File: config.mk
export PLATFORM = ihp-sg13g2
export DESIGN_NAME = operand_register
export DESIGN_NICKNAME = d
export VERILOG_FILES = /design/src/rtl/operand_pkg.sv /design/src/rtl/operand_register.sv
export SDC_FILE = /design/constraint.sdc
export NUM_CORES = 1
export LEC_CHECK = 0
export BUFFER_PORTS_ARGS = -buffer_cell sg13g2_buf_2
export CAP_MARGIN = 20
export CELL_PAD_IN_SITES_DETAIL_PLACEMENT = 0
export CELL_PAD_IN_SITES_GLOBAL_PLACEMENT = 1
export CORE_MARGIN = 18
export CORE_UTILIZATION = 50
export CTS_BUF_LIST = sg13g2_buf_16
export CTS_CLUSTER_DIAMETER = 150
export CTS_CLUSTER_SIZE = 4
export DETAILED_ROUTE_END_ITERATION = 8
export PLACE_DENSITY = 0.75
export SYNTH_ARGS = -nofsm -noshare
export SYNTH_HDL_FRONTEND = slang
export SYNTH_SLANG_ARGS = --single-unit
File: constraint.sdc
create_clock -name clk_i -period 12.81 [get_ports clk_i]
set_clock_uncertainty 0.05 [all_clocks]
set_input_delay 2.562 -clock clk_i [delete_from_list [all_inputs] [get_ports clk_i]]
set_output_delay 2.562 -clock clk_i [all_outputs]
set_load 0.01 [all_outputs]
File: src/rtl/operand_pkg.sv
// Shared sizing constants and element type for the matrix operand store and
// the datapath that consumes it.
package operand_pkg;

  localparam int OP_DATA_WIDTH  = 32;
  localparam int OP_ADDR_WIDTH  = 4;
  localparam int OP_MATRIX_SIZE = 16;

  typedef logic [OP_DATA_WIDTH-1:0] operand_elem_t;

endpackage : operand_pkg

File: src/rtl/operand_register.sv
// Single-port, word-addressed operand store: synchronous write, combinational
// read, asynchronous clear. Out-of-range addresses neither write nor alias.
module operand_register
  import operand_pkg::*;
#(
  parameter int DATA_WIDTH  = OP_DATA_WIDTH,
  parameter int ADDR_WIDTH  = OP_ADDR_WIDTH,
  parameter int MATRIX_SIZE = OP_MATRIX_SIZE
) (
  input  logic                  clk_i,
  input  logic                  rst_ni,
  input  logic [DATA_WIDTH-1:0] write_data_Mat_i,
  input  logic [ADDR_WIDTH-1:0] addr_Mat_i,
  input  logic                  write_en_Mat_i,
  output logic [DATA_WIDTH-1:0] read_data_Mat_o
);

  // One extra bit so MATRIX_SIZE == 2**ADDR_WIDTH is representable.
  localparam logic [ADDR_WIDTH:0] LP_SIZE = (ADDR_WIDTH + 1)'(MATRIX_SIZE);

  logic [DATA_WIDTH-1:0] r_mem [MATRIX_SIZE];
  logic                  w_addr_valid;
  logic [DATA_WIDTH-1:0] w_read_data;

  // Address range decode shared by the write enable and the read mux.
  always_comb begin
    w_addr_valid = 1'b0;
    if ({1'b0, addr_Mat_i} < LP_SIZE) begin
      w_addr_valid = 1'b1;
    end else begin
      w_addr_valid = 1'b0;
    end
  end

  // Storage: cleared while reset is high, otherwise one entry written per edge.
  always_ff @(posedge clk_i or posedge rst_ni) begin
    if (rst_ni) begin
      for (int i = 0; i < MATRIX_SIZE; i++) begin
        r_mem[i] <= '0;
      end
    end else if (write_en_Mat_i && w_addr_valid) begin
      r_mem[addr_Mat_i] <= write_data_Mat_i;
    end
  end

  // Read mux; reset and out-of-range addresses return zero.
  always_comb begin
    w_read_data = '0;
    if (rst_ni) begin
      w_read_data = '0;
    end else if (w_addr_valid) begin
      w_read_data = r_mem[addr_Mat_i];
    end else begin
      w_read_data = '0;
    end
  end

  assign read_data_Mat_o = w_read_data;

endmodule : operand_register

After elaboration in Yosys (flattened, before gate mapping)
Cells that the tools add are included.
- word-level logic and storage cells: 27
- register bits: 512
- bits of input ports: 39
- output and inout port bits: 32
- reductions and logical operators: 1
- mux-type cells: 7
- bitwise gates (word level): 1
- $lt $le $gt $ge: 2
- operator list (kind ; count):
    $bwmux 512 ; 1
    $bmux 32 s4 ; 1
    $demux 32 s4 ; 1
    $mux 32 ; 4
    $ge 5x5->1 const B ; 1
    $lt 5x1->1 const B ; 1
    $not 4->5 ; 1
    $logic_and 1x1->1 ; 1

Longest topological paths before layout
Gate-level depths: netlist of the first run.
- depth in word-level cells: 6
- gate-level depth with buffers: 8
- gate-level depth less buffers: 4

Worst setup path before layout of the first run
Ideal clock, no wire load.
- path kind: input port to output port
- start point: input port addr_Mat_i[1]
- end point: output port read_data_Mat_o[0]
- path buffers: 3
- data arrival time: 3275 ps
- required time: 10198 ps
- setup slack: 6923 ps
- cell stages on the path: 6
- cells stage by stage: buf_16 > buf_8 > buf_4 > mux4_1 > a22oi_1 > o21ai_1
- longest elaborated chain between the ends: 5
- ends and longest elaborated chain (element ; line ; text):
    start, declared ; operand_register.sv:13 ; input logic [ADDR_WIDTH-1:0] addr_Mat_i,
    $not 4->5 (implied by the code) ; operand_register.sv:52 ; w_read_data = r_mem[addr_Mat_i];
    $bmux 32 s4 ; operand_register.sv:52 ;
    $mux 32 (implied by the code) (2 in a row) ; operand_register.sv:52 ;
    $mux 32 ; operand_register.sv:49 ; if (rst_ni) begin
    end, declared ; operand_register.sv:15 ; output logic [DATA_WIDTH-1:0] read_data_Mat_o
Every way passes these cells. The select of a mux whose other input is x is not followed.

Worst setup path after layout of the first run
- start point: input port addr_Mat_i[1]
- end point: output port read_data_Mat_o[4]
Same word-level chain as after synthesis.

==> results.json, run 1 <==
{
  "power_mw": 5.89,
  "top_layer_used": "Metal5",
  "crit_slowest_cell": "buf_1",
  "status": "finished, violations left",
  "viasPerCell": 7.06,
  "reg2reg_slack_ns": 12.31,
  "wl_metal4_um": 1460,
  "wl_metal2_um": 44300,
  "grt_pass1_wl_um": 129000,
  "vias": 15200,
  "area_growth_pct": 16.6,
  "antenna_cells": 0,
  "detail-route-antenna-nets": 0,
  "cp_top_family": "buffers and inverters",
  "insertion_delay_ns": 0.38,
  "worstSetupPathType": "input pin to output port",
  "arrival_ns": 5.18,
  "metal3_length_um": 40000,
  "drc_errors": 0,
  "synth_fp_nets": 1844,
  "hold_path_class": "flop to flop",
  "cts_buffers": 177,
  "taps": 0,
  "finalSetupTns_ns": 0,
  "crit_chain": "buf_2 > buf_1 > buf_1 > buf_1 > buf_1 > buf_1 > mux4_1 > a22oi_1 > o21ai_1 > buf_2",
  "pin_count": 71,
  "syn_area_mm2": 0.0448,
  "crit_path_end_kind": "output port",
  "period_share_pct": 60.8,
  "reg_top3": "r_mem x512",
  "place.gp.congestion": 0.492,
  "grt_max_degree": 17,
  "first_global_vias": 16600,
  "cts_tree": "done",
  "hold_viol": 0,
  "clockBufferDepth": 4,
  "seq_area_frac_synth_pct": 55.9,
  "ir_drop_v": 0.00166,
  "initial_core_util_pct": 50.9,
  "cpMostUsedCell": "buf_1",
  "power_density_mw_per_mm2": 113,
  "drv_cap": 0,
  "violations": "fanout limit",
  "post_drt_wl_per_cell_um": 39.9,
  "path_clk_slew_ns": 0.02,
  "slew_viol_final": 0,
  "required_ns": 10.20,
  "synth-seq-cells": 512,
  "setup_violations": 0,
  "rsz0062_at_grt": "false",
  "rows": 78,
  "htreeDepth": 5,
  "fmax_mhz": 128,
  "die-area_mm2": 0.113,
  "largest_register_ffs": 512,
  "fin_crit_ns": 7.79,
  "regMostFlops": "r_mem",
  "antenna_found_initial": 0,
  "grt_overflow": 0,
  "fanout_violations": 1,
  "postCtsSetupRepairBufs": 0,
  "core_area_mm2": 0.0882,
  "drive_gt1_share_pct": 12.6,
  "grt_use_total_pct": 9.94,
  "synthDistinctLibCells": 25,
  "cts_resized": 0,
  "dr.pass1.iters": 5,
  "syn-instance-count": 1805,
  "hpwl_um": 60900,
  "maxSlewHeadroom_pct": 78.1,
  "dieWidth_um": 335,
  "ctsHoldBuffers": 0,
  "tightest_slew_ns": 0.548,
  "wl_um": 85800,
  "yosys_warnings": 1,
  "avgSynthCellArea_um2": 24.8,
  "drt_iter0_markers": 754,
  "finalNetCount": 2189,
  "crit_path_max_incr_delay_ns": 0.43,
  "cp.buffers_inverters": 7,
  "leakagePower_nw": 2750,
  "crit_path_start_kind": "input pin",
  "cts_root_buf": "buf_16",
  "port_buffers": 70,
  "cts.sinks": 512,
  "cp_max_fo": 8,
  "fp.dieH_um": 335
}
==> layout make-up <==
type                       count  area (um2)
clock buffer                 177        8030
fill                        4018       35900
inverter                       1        5.44
multi-input combinational   1087       16300
sequential                   512       25100
timing repair buffer         371        2820
==> worst paths after layout <==
kind / to / from / cells past startpoint
min in group asynchronous: r_mem[335] / rst_ni / 2
worst max register to register: r_mem[154] / r_mem[154] / 1
worst min register to register: r_mem[410] / r_mem[410] / 1
worst max-delay path: read_data_Mat_o[4] / addr_Mat_i[1] / 10
max in group asynchronous: r_mem[288] / rst_ni / 8
worst min-delay path: r_mem[410] / r_mem[410] / 1
==> cells in the final DEF, fill, tap and decap left out <==
cell,n
mux4_1,64
dfrbpq_1,512
buf_16,177
nand2_2,2
buf_1,301
or2_1,1
buf_2,70
nor2_2,14
and2_1,1
a22oi_1,32
nor2b_2,1
nand4_1,32
nor2b_1,2
nand3b_1,1
nand2_1,128
mux2_1,512
o21ai_1,32
inv_1,1
nand2b_2,2
nor3_2,4
nand3_1,129
nor2_1,1
nand2b_1,129
==> Yosys cell counts <==
cell type,instances,area (um2)
dfrbpq_1,512,25100
mux2_1,512,9290
nand2b_1,129,1170
nand3_1,129,1170
nand2_1,128,929
buf_1,69,501
mux4_1,64,2440
buf_8,51,1200
buf_4,48,697
a22oi_1,32,347
nand4_1,32,348
o21ai_1,32,290
buf_16,19,862
buf_2,18,163
nor2_2,14,152
nor3_2,4,65.3
nand2_2,2,21.8
nand2b_2,2,29.0
nor2b_1,2,18.1
and2_1,1,9.07
inv_1,1,5.44
nand3b_1,1,12.7
nor2_1,1,7.26
nor2b_2,1,12.7
or2_1,1,9.07
==> kinds of logic (layout without fill, tap and decap cells) <==
logic type             count (synthesis)  in the layout  synth area share (%)
multiplexers                         576            576                  26.2
buffers and inverters                206            549                  7.65
flip-flops                           512            512                  55.9
AND/OR/NAND/NOR                      447            447                  8.82
AO/OA/AOI/OAI                         64             64                  1.42
==> report_power, final <==
group	switching [mW]	total [mW]	internal, mW
combinational	0.170	0.439	0.268
sequential	0.129	2.76	2.64
clock	0.686	2.69	2.00
==> metal layers <==
metal	GRT usage (%)	vias to the layer above
Metal2	23.6	7387
Metal5	0	-
Metal3	16.7	188
Metal4	0.158	2
Metal1	-	7579
==> stage by stage <==
step / utilization [%] / area [um2] / cells / worst slack [ns] / hold slack (ns)
after floorplan: - / 44800 / 1805 / 1.39 / 0.248
after global routing: 59.3 / 52300 / 2148 / 4.85 / 0.269
final: 59.3 / 52300 / 2148 / 5.02 / 0.263
after CTS: 59.3 / 52300 / 2148 / 5.00 / 0.265
after global placement: 50.2 / 44200 / 1971 / 5.06 / 0.258
after detailed placement: 50.2 / 44200 / 1971 / 5.00 / 0.260
Note: power is estimated with default switching activity, not from simulation.
==> inputs of run 2 (changes only) <==
--- a/config.mk
+++ b/config.mk
@@ -5,12 +5,13 @@
 export SDC_FILE = /design/constraint.sdc
 export NUM_CORES = 1
 export LEC_CHECK = 0
+export ABC_AREA = 1
 export BUFFER_PORTS_ARGS = -buffer_cell sg13g2_buf_2
 export CAP_MARGIN = 20
 export CELL_PAD_IN_SITES_DETAIL_PLACEMENT = 0
 export CELL_PAD_IN_SITES_GLOBAL_PLACEMENT = 1
 export CORE_MARGIN = 18
-export CORE_UTILIZATION = 50
+export CORE_UTILIZATION = 45
 export CTS_BUF_LIST = sg13g2_buf_16
 export CTS_CLUSTER_DIAMETER = 150
 export CTS_CLUSTER_SIZE = 4
==> constraint.sdc (replaced) <==
create_clock -name clk_i -period 6.3 [get_ports clk_i]
set_clock_uncertainty 0.05 [all_clocks]
set_input_delay 1.26 -clock clk_i [delete_from_list [all_inputs] [get_ports clk_i]]
set_output_delay 1.26 -clock clk_i [all_outputs]
set_load 0.01 [all_outputs]
==> results.json, run 2 <==
{
  "finalNetCount": 3446,
  "ir_drop_v": 0.00450,
  "required_ns": 4.99,
  "detail-route-antenna-nets": 0,
  "synth_commonest_cells": "nand2_1, dfrbpq_1, nor2_1, o21ai_1, nand3_1",
  "grt_max_degree": 17,
  "setup_violations": 0,
  "cp_max_fo": 8,
  "drt_iter0_markers": 1276,
  "regMostFlops": "r_mem",
  "fanout_violations": 1,
  "dieWidth_um": 361,
  "slew_viol_final": 0,
  "leakagePower_nw": 3480,
  "fin_crit_ns": 4.52,
  "drive_gt1_share_pct": 12.1,
  "multi_input_area_mm2": 0.0179,
  "netlist.top_cell.by_area": "dfrbpq_1",
  "register_area_mm2": 0.0251,
  "postCtsSetupRepairBufs": 0,
  "wl_metal4_um": 3840,
  "maxSlewHeadroom_pct": 82.4,
  "area_growth_pct": 15.5,
  "metal3_length_um": 51500,
  "cpMostUsedCell": "buf_1",
  "yosys_warnings": 1,
  "antenna_cells": 0,
  "synth-seq-cells": 512,
  "core_area_mm2": 0.104,
  "synth.most_common_cell": "nand2_1",
  "synth_top_cell_area_share_pct": 52.6,
  "cts_buffers": 177,
  "synthDistinctLibCells": 20,
  "arrival_ns": 3.21,
  "viasPerCell": 6.52,
  "fp.dieH_um": 361,
  "post_drt_wl_per_cell_um": 33.0,
  "pin_count": 71,
  "die-area_mm2": 0.131,
  "worstSetupPathType": "input pin to output port",
  "cts_tree": "done",
  "hold_viol": 0,
  "power_mw": 11.9,
  "tightest_slew_ns": 0.443,
  "crit_path_start_kind": "input pin",
  "drc_errors": 0,
  "power_density_mw_per_mm2": 217,
  "taps": 0,
  "syn_area_mm2": 0.0477,
  "hold_path_class": "flop to flop",
  "grt_overflow": 0,
  "final_common_cell": "nand2_1",
  "insertion_delay_ns": 0.39,
  "synth_ff_type": "dfrbpq_1",
  "clockBufferDepth": 4,
  "fillers": 5849,
  "rsz0062_at_grt": "false",
  "htreeDepth": 5,
  "first_global_vias": 22400,
  "drv_cap": 0,
  "crit_chain": "buf_2 > buf_1 > buf_1 > buf_1 > buf_1 > buf_1 > nand3_1 > nand2_1 > nor2_1 > nor2_1 > nor2_1 > a21oi_2 > buf_2",
  "period_share_pct": 71.8,
  "place_ws_ns": 1.78,
  "fmax_mhz": 221,
  "syn-instance-count": 2976,
  "cts_root_buf": "buf_16",
  "crit_path_end_kind": "output port",
  "violations": "fanout limit",
  "finalNonFillerCells": 3405,
  "status": "finished, violations left",
  "dr.pass1.iters": 4,
  "ctsHoldBuffers": 0,
  "reg_top3": "r_mem x512",
  "port_buffers": 70,
  "final_cell_mix": "nand2_1, dfrbpq_1, nor2_1",
  "grt_pass1_wl_um": 169000,
  "place.gp.congestion": 0.517,
  "initial_core_util_pct": 45.6,
  "wl_um": 112000,
  "placed_cells": 3228,
  "setup_ws_ns": 1.78,
  "crit_slowest_cell": "buf_1",
  "seq_area_frac_synth_pct": 52.6,
  "cts.sinks": 512,
  "grt_use_total_pct": 11.1,
  "largest_register_ffs": 512,
  "vias": 22200,
  "finalSetupTns_ns": 0,
  "synth_area_leaders": "dfrbpq_1, nand2_1, nor2_1",
  "crit_path_max_incr_delay_ns": 0.25,
  "antenna_found_initial": 0,
  "path_clk_slew_ns": 0.02,
  "wl_metal2_um": 57100,
  "synth_fp_nets": 3015,
  "cts_resized": 0,
  "hpwl_um": 82100,
  "rows": 85,
  "avgSynthCellArea_um2": 16.0
}
==> run 2: cell families (layout without fill, tap and decap cells) <==
group	after synthesis	after routing	share of synthesized area, %
simple gates	1627	1627	26.9
flops	512	512	52.6
compound gates	544	544	10.7
buf+inv	293	722	9.80
==> run 2: final cells by class <==
class / instances / share of cell area, %
Clock buffer: 177 / 14.6
Inverter: 42 / 0.445
Multi-Input combinational cell: 2171 / 32.5
Sequential cell: 512 / 45.6
Timing Repair Buffer: 503 / 6.87
==> run 2: where the power goes <==
group / internal, mW / switching (mW)
Combinational: 0.341 / 0.553
Clock: 4.07 / 1.43
Sequential: 5.28 / 0.252
Total: 9.69 / 2.24
==> run 2: path summary, 6_finish.rpt <==
check	startpoint	to	slack, ns	cells past startpoint
setup / recovery	addr_Mat_i[0]	read_data_Mat_o[9]	1.78	13
min in group asynchronous	rst_ni	r_mem[444]	1.25	2
hold / removal	r_mem[24]	r_mem[24]	0.24	2
hold reg to reg	r_mem[24]	r_mem[24]	0.24	2
setup reg to reg	r_mem[123]	r_mem[123]	5.76	2
max in group asynchronous	rst_ni	r_mem[259]	3.43	8
==> run 2: stage by stage <==
step | utilization (%) | hold slack [ns] | area, um2
final | 52.7 | 0.236 | 55000
after global routing | 52.7 | 0.245 | 55000
after CTS | 52.7 | 0.238 | 55000
after detailed placement | 45.0 | 0.231 | 47000
after global placement | 45.0 | 0.227 | 47000
after floorplan | - | 0.217 | 47700
==> run 2: layer usage <==
metal   track usage [%]  up-vias  part of all wire, %
Metal4            0.161        2                  3.4
Metal5                0        -              0.00089
Metal2             27.1    10800                   51
Metal3             18.2      520                   46
Metal1                -    10900                    -
==> run 2: worst max-delay path: cells and delay by family <==
kind            cells  cell delay (ns)
compound gates      1             0.13
buf+inv             7             1.40
simple gates        5             0.41
==> inputs of run 3 (changes only) <==
--- a/config.mk
+++ b/config.mk
@@ -11,12 +11,12 @@
 export CELL_PAD_IN_SITES_DETAIL_PLACEMENT = 0
 export CELL_PAD_IN_SITES_GLOBAL_PLACEMENT = 1
 export CORE_MARGIN = 18
-export CORE_UTILIZATION = 45
+export CORE_UTILIZATION = 50
 export CTS_BUF_LIST = sg13g2_buf_16
 export CTS_CLUSTER_DIAMETER = 150
 export CTS_CLUSTER_SIZE = 4
 export DETAILED_ROUTE_END_ITERATION = 8
-export PLACE_DENSITY = 0.75
+export PLACE_DENSITY = 0.79
 export SYNTH_ARGS = -nofsm -noshare
 export SYNTH_HDL_FRONTEND = slang
 export SYNTH_SLANG_ARGS = --single-unit
==> constraint.sdc (replaced) <==
create_clock -name clk_i -period 4.4 [get_ports clk_i]
set_clock_uncertainty 0.05 [all_clocks]
set_input_delay 0.88 -clock clk_i [delete_from_list [all_inputs] [get_ports clk_i]]
set_output_delay 0.88 -clock clk_i [all_outputs]
set_load 0.01 [all_outputs]
==> results.json, run 3 (same netlist as run 2, synthesis figures left out) <==
{
  "power_mw": 17.1,
  "path_clk_slew_ns": 0.02,
  "slew_viol_final": 0,
  "hold_slack_ns": 0.235,
  "initial_core_util_pct": 50.5,
  "cts_buffers": 177,
  "detail-route-antenna-nets": 0,
  "violations": "fanout limit",
  "register_area_mm2": 0.0251,
  "final_common_cell": "nand2_1",
  "drc_errors": 0,
  "port_buffers": 70,
  "power.internal_mw": 13.9,
  "crit_path_end_kind": "output port",
  "maxSlewHeadroom_pct": 77.9,
  "first_global_vias": 22500,
  "postCtsSetupRepairBufs": 0,
  "ctsHoldBuffers": 0,
  "post_drt_wl_per_cell_um": 32.0,
  "hold_path_class": "flop to flop",
  "worstHoldStart": "r_mem[2]",
  "reg_top3": "r_mem x512",
  "vias": 22100,
  "rows": 81,
  "leakagePower_nw": 2860,
  "status": "finished, violations left",
  "grtUsagemetal4_pct": 0.441,
  "stdcell_area_mm2": 0.0552,
  "r2r_start": "r_mem[485]",
  "placed_area_mm2": 0.0472,
  "pin_count": 71,
  "worstSetupPathType": "input pin to output port",
  "clockBufferDepth": 4,
  "antenna_cells": 0,
  "dr.pass1.iters": 5,
  "hold_viol": 0,
  "fin_crit_ns": 3.64,
  "cts_tree": "done",
  "use_metal2_pct": 28.8,
  "required_ns": 3.47,
  "grt_use_total_pct": 12.1,
  "cp_max_fo": 8,
  "final_cell_mix": "nand2_1, dfrbpq_1, nor2_1",
  "largest_register_ffs": 512,
  "finalNetCount": 3468,
  "cts_resized": 0,
  "ir_drop_v": 0.00726,
  "fp.dieH_um": 345,
  "die-area_mm2": 0.119,
  "combPwrFrac_pct": 7.5,
  "core_area_mm2": 0.0944,
  "p_seq_share_pct": 46.4,
  "insertion_delay_ns": 0.39,
  "sw_frac_of_total_pct": 18.7,
  "regMostFlops": "r_mem",
  "rsz0062_at_grt": "false",
  "fmax_mhz": 275,
  "area_growth_pct": 15.9,
  "place.gp.congestion": 0.492,
  "viasPerCell": 6.45,
  "htreeDepth": 5,
  "grt_max_degree": 17,
  "crit_path_start": "addr_Mat_i[1]",
  "power_density_mw_per_mm2": 309,
  "grt_overflow": 0,
  "hpwl_um": 79800,
  "fanout_violations": 1,
  "multi_input_area_mm2": 0.0179,
  "top_usage_layer": "Metal2",
  "drt_iter0_markers": 1170,
  "setup_violations": 0,
  "period_share_pct": 82.7,
  "grtUsagemetal3_pct": 19.8,
  "drv_cap": 0,
  "wl_um": 110000,
  "finalSetupTns_ns": 0,
  "grt_pass1_wl_um": 166000,
  "power_switching_mw": 3.20,
  "arrival_ns": 2.71,
  "clock_power_share_pct": 46.2,
  "fillers": 4995,
  "tightest_slew_ns": 0.554,
  "cts.sinks": 512,
  "dieWidth_um": 345,
  "taps": 0,
  "drive_gt1_share_pct": 12.2,
  "antenna_found_initial": 0,
  "crit_path_start_kind": "input pin",
  "cts_root_buf": "buf_16"
}
## run 3: cell type report
type                            count  area share, %
Multi-Input combinational cell   2171           32.4
Sequential cell                   512           45.4
Clock buffer                      177           14.5
Inverter                           42          0.450
Timing Repair Buffer              525           7.15
## run 3: path summary, 6_finish.rpt
check,cells past startpoint,to,slack [ns]
min reg2reg,2,r_mem[2],0.24
min,2,r_mem[2],0.24
max in group asynchronous,8,r_mem[400],1.98
max,14,read_data_Mat_o[25],0.76
max reg2reg,2,r_mem[485],3.86
min in group asynchronous,4,r_mem[511],1.34
## run 3: routing by layer
metal | wire length, um | vias to the layer above
Metal1 | - | 11000
Metal2 | 56200 | 10600
Metal3 | 49400 | 528
Metal4 | 3910 | 2
Metal5 | 28 | -
## run 3: through the flow
stage | utilization [%] | cells | setup WS [ns]
final | 58.5 | 3427 | 0.761
after global routing | 58.5 | 3427 | 0.590
after CTS | 58.5 | 3427 | 0.793
after detailed placement | 50.0 | 3250 | 0.794
after global placement | 50.0 | 3250 | 0.840
after floorplan | - | 2976 | 0.641
## run 3: power groups by stage
stage / Sequential (mW) / Clock (mW) / Combinational, mW
2_1_floorplan: 7.87 / 0 / 0.966
3_3_place_gp: 7.92 / 0 / 1.20
3_5_place_dp: 7.94 / 0 / 1.24
4_1_cts: 7.91 / 7.88 / 1.26
5_1_grt: 7.98 / 8.10 / 1.44
6_report: 7.91 / 7.89 / 1.27
## run 3: critical path, cell delays in order
cell and delay, ns:
buf_2 0.14, buf_1 0.17, buf_1 0.17, buf_1 0.20, buf_1 0.18, buf_1 0.18, buf_1 0.20, nand3_1 0.11
nand2_1 0.06, nor2_1 0.04, nor2_1 0.05, nor2_1 0.05, a21oi_2 0.12, buf_2 0.13
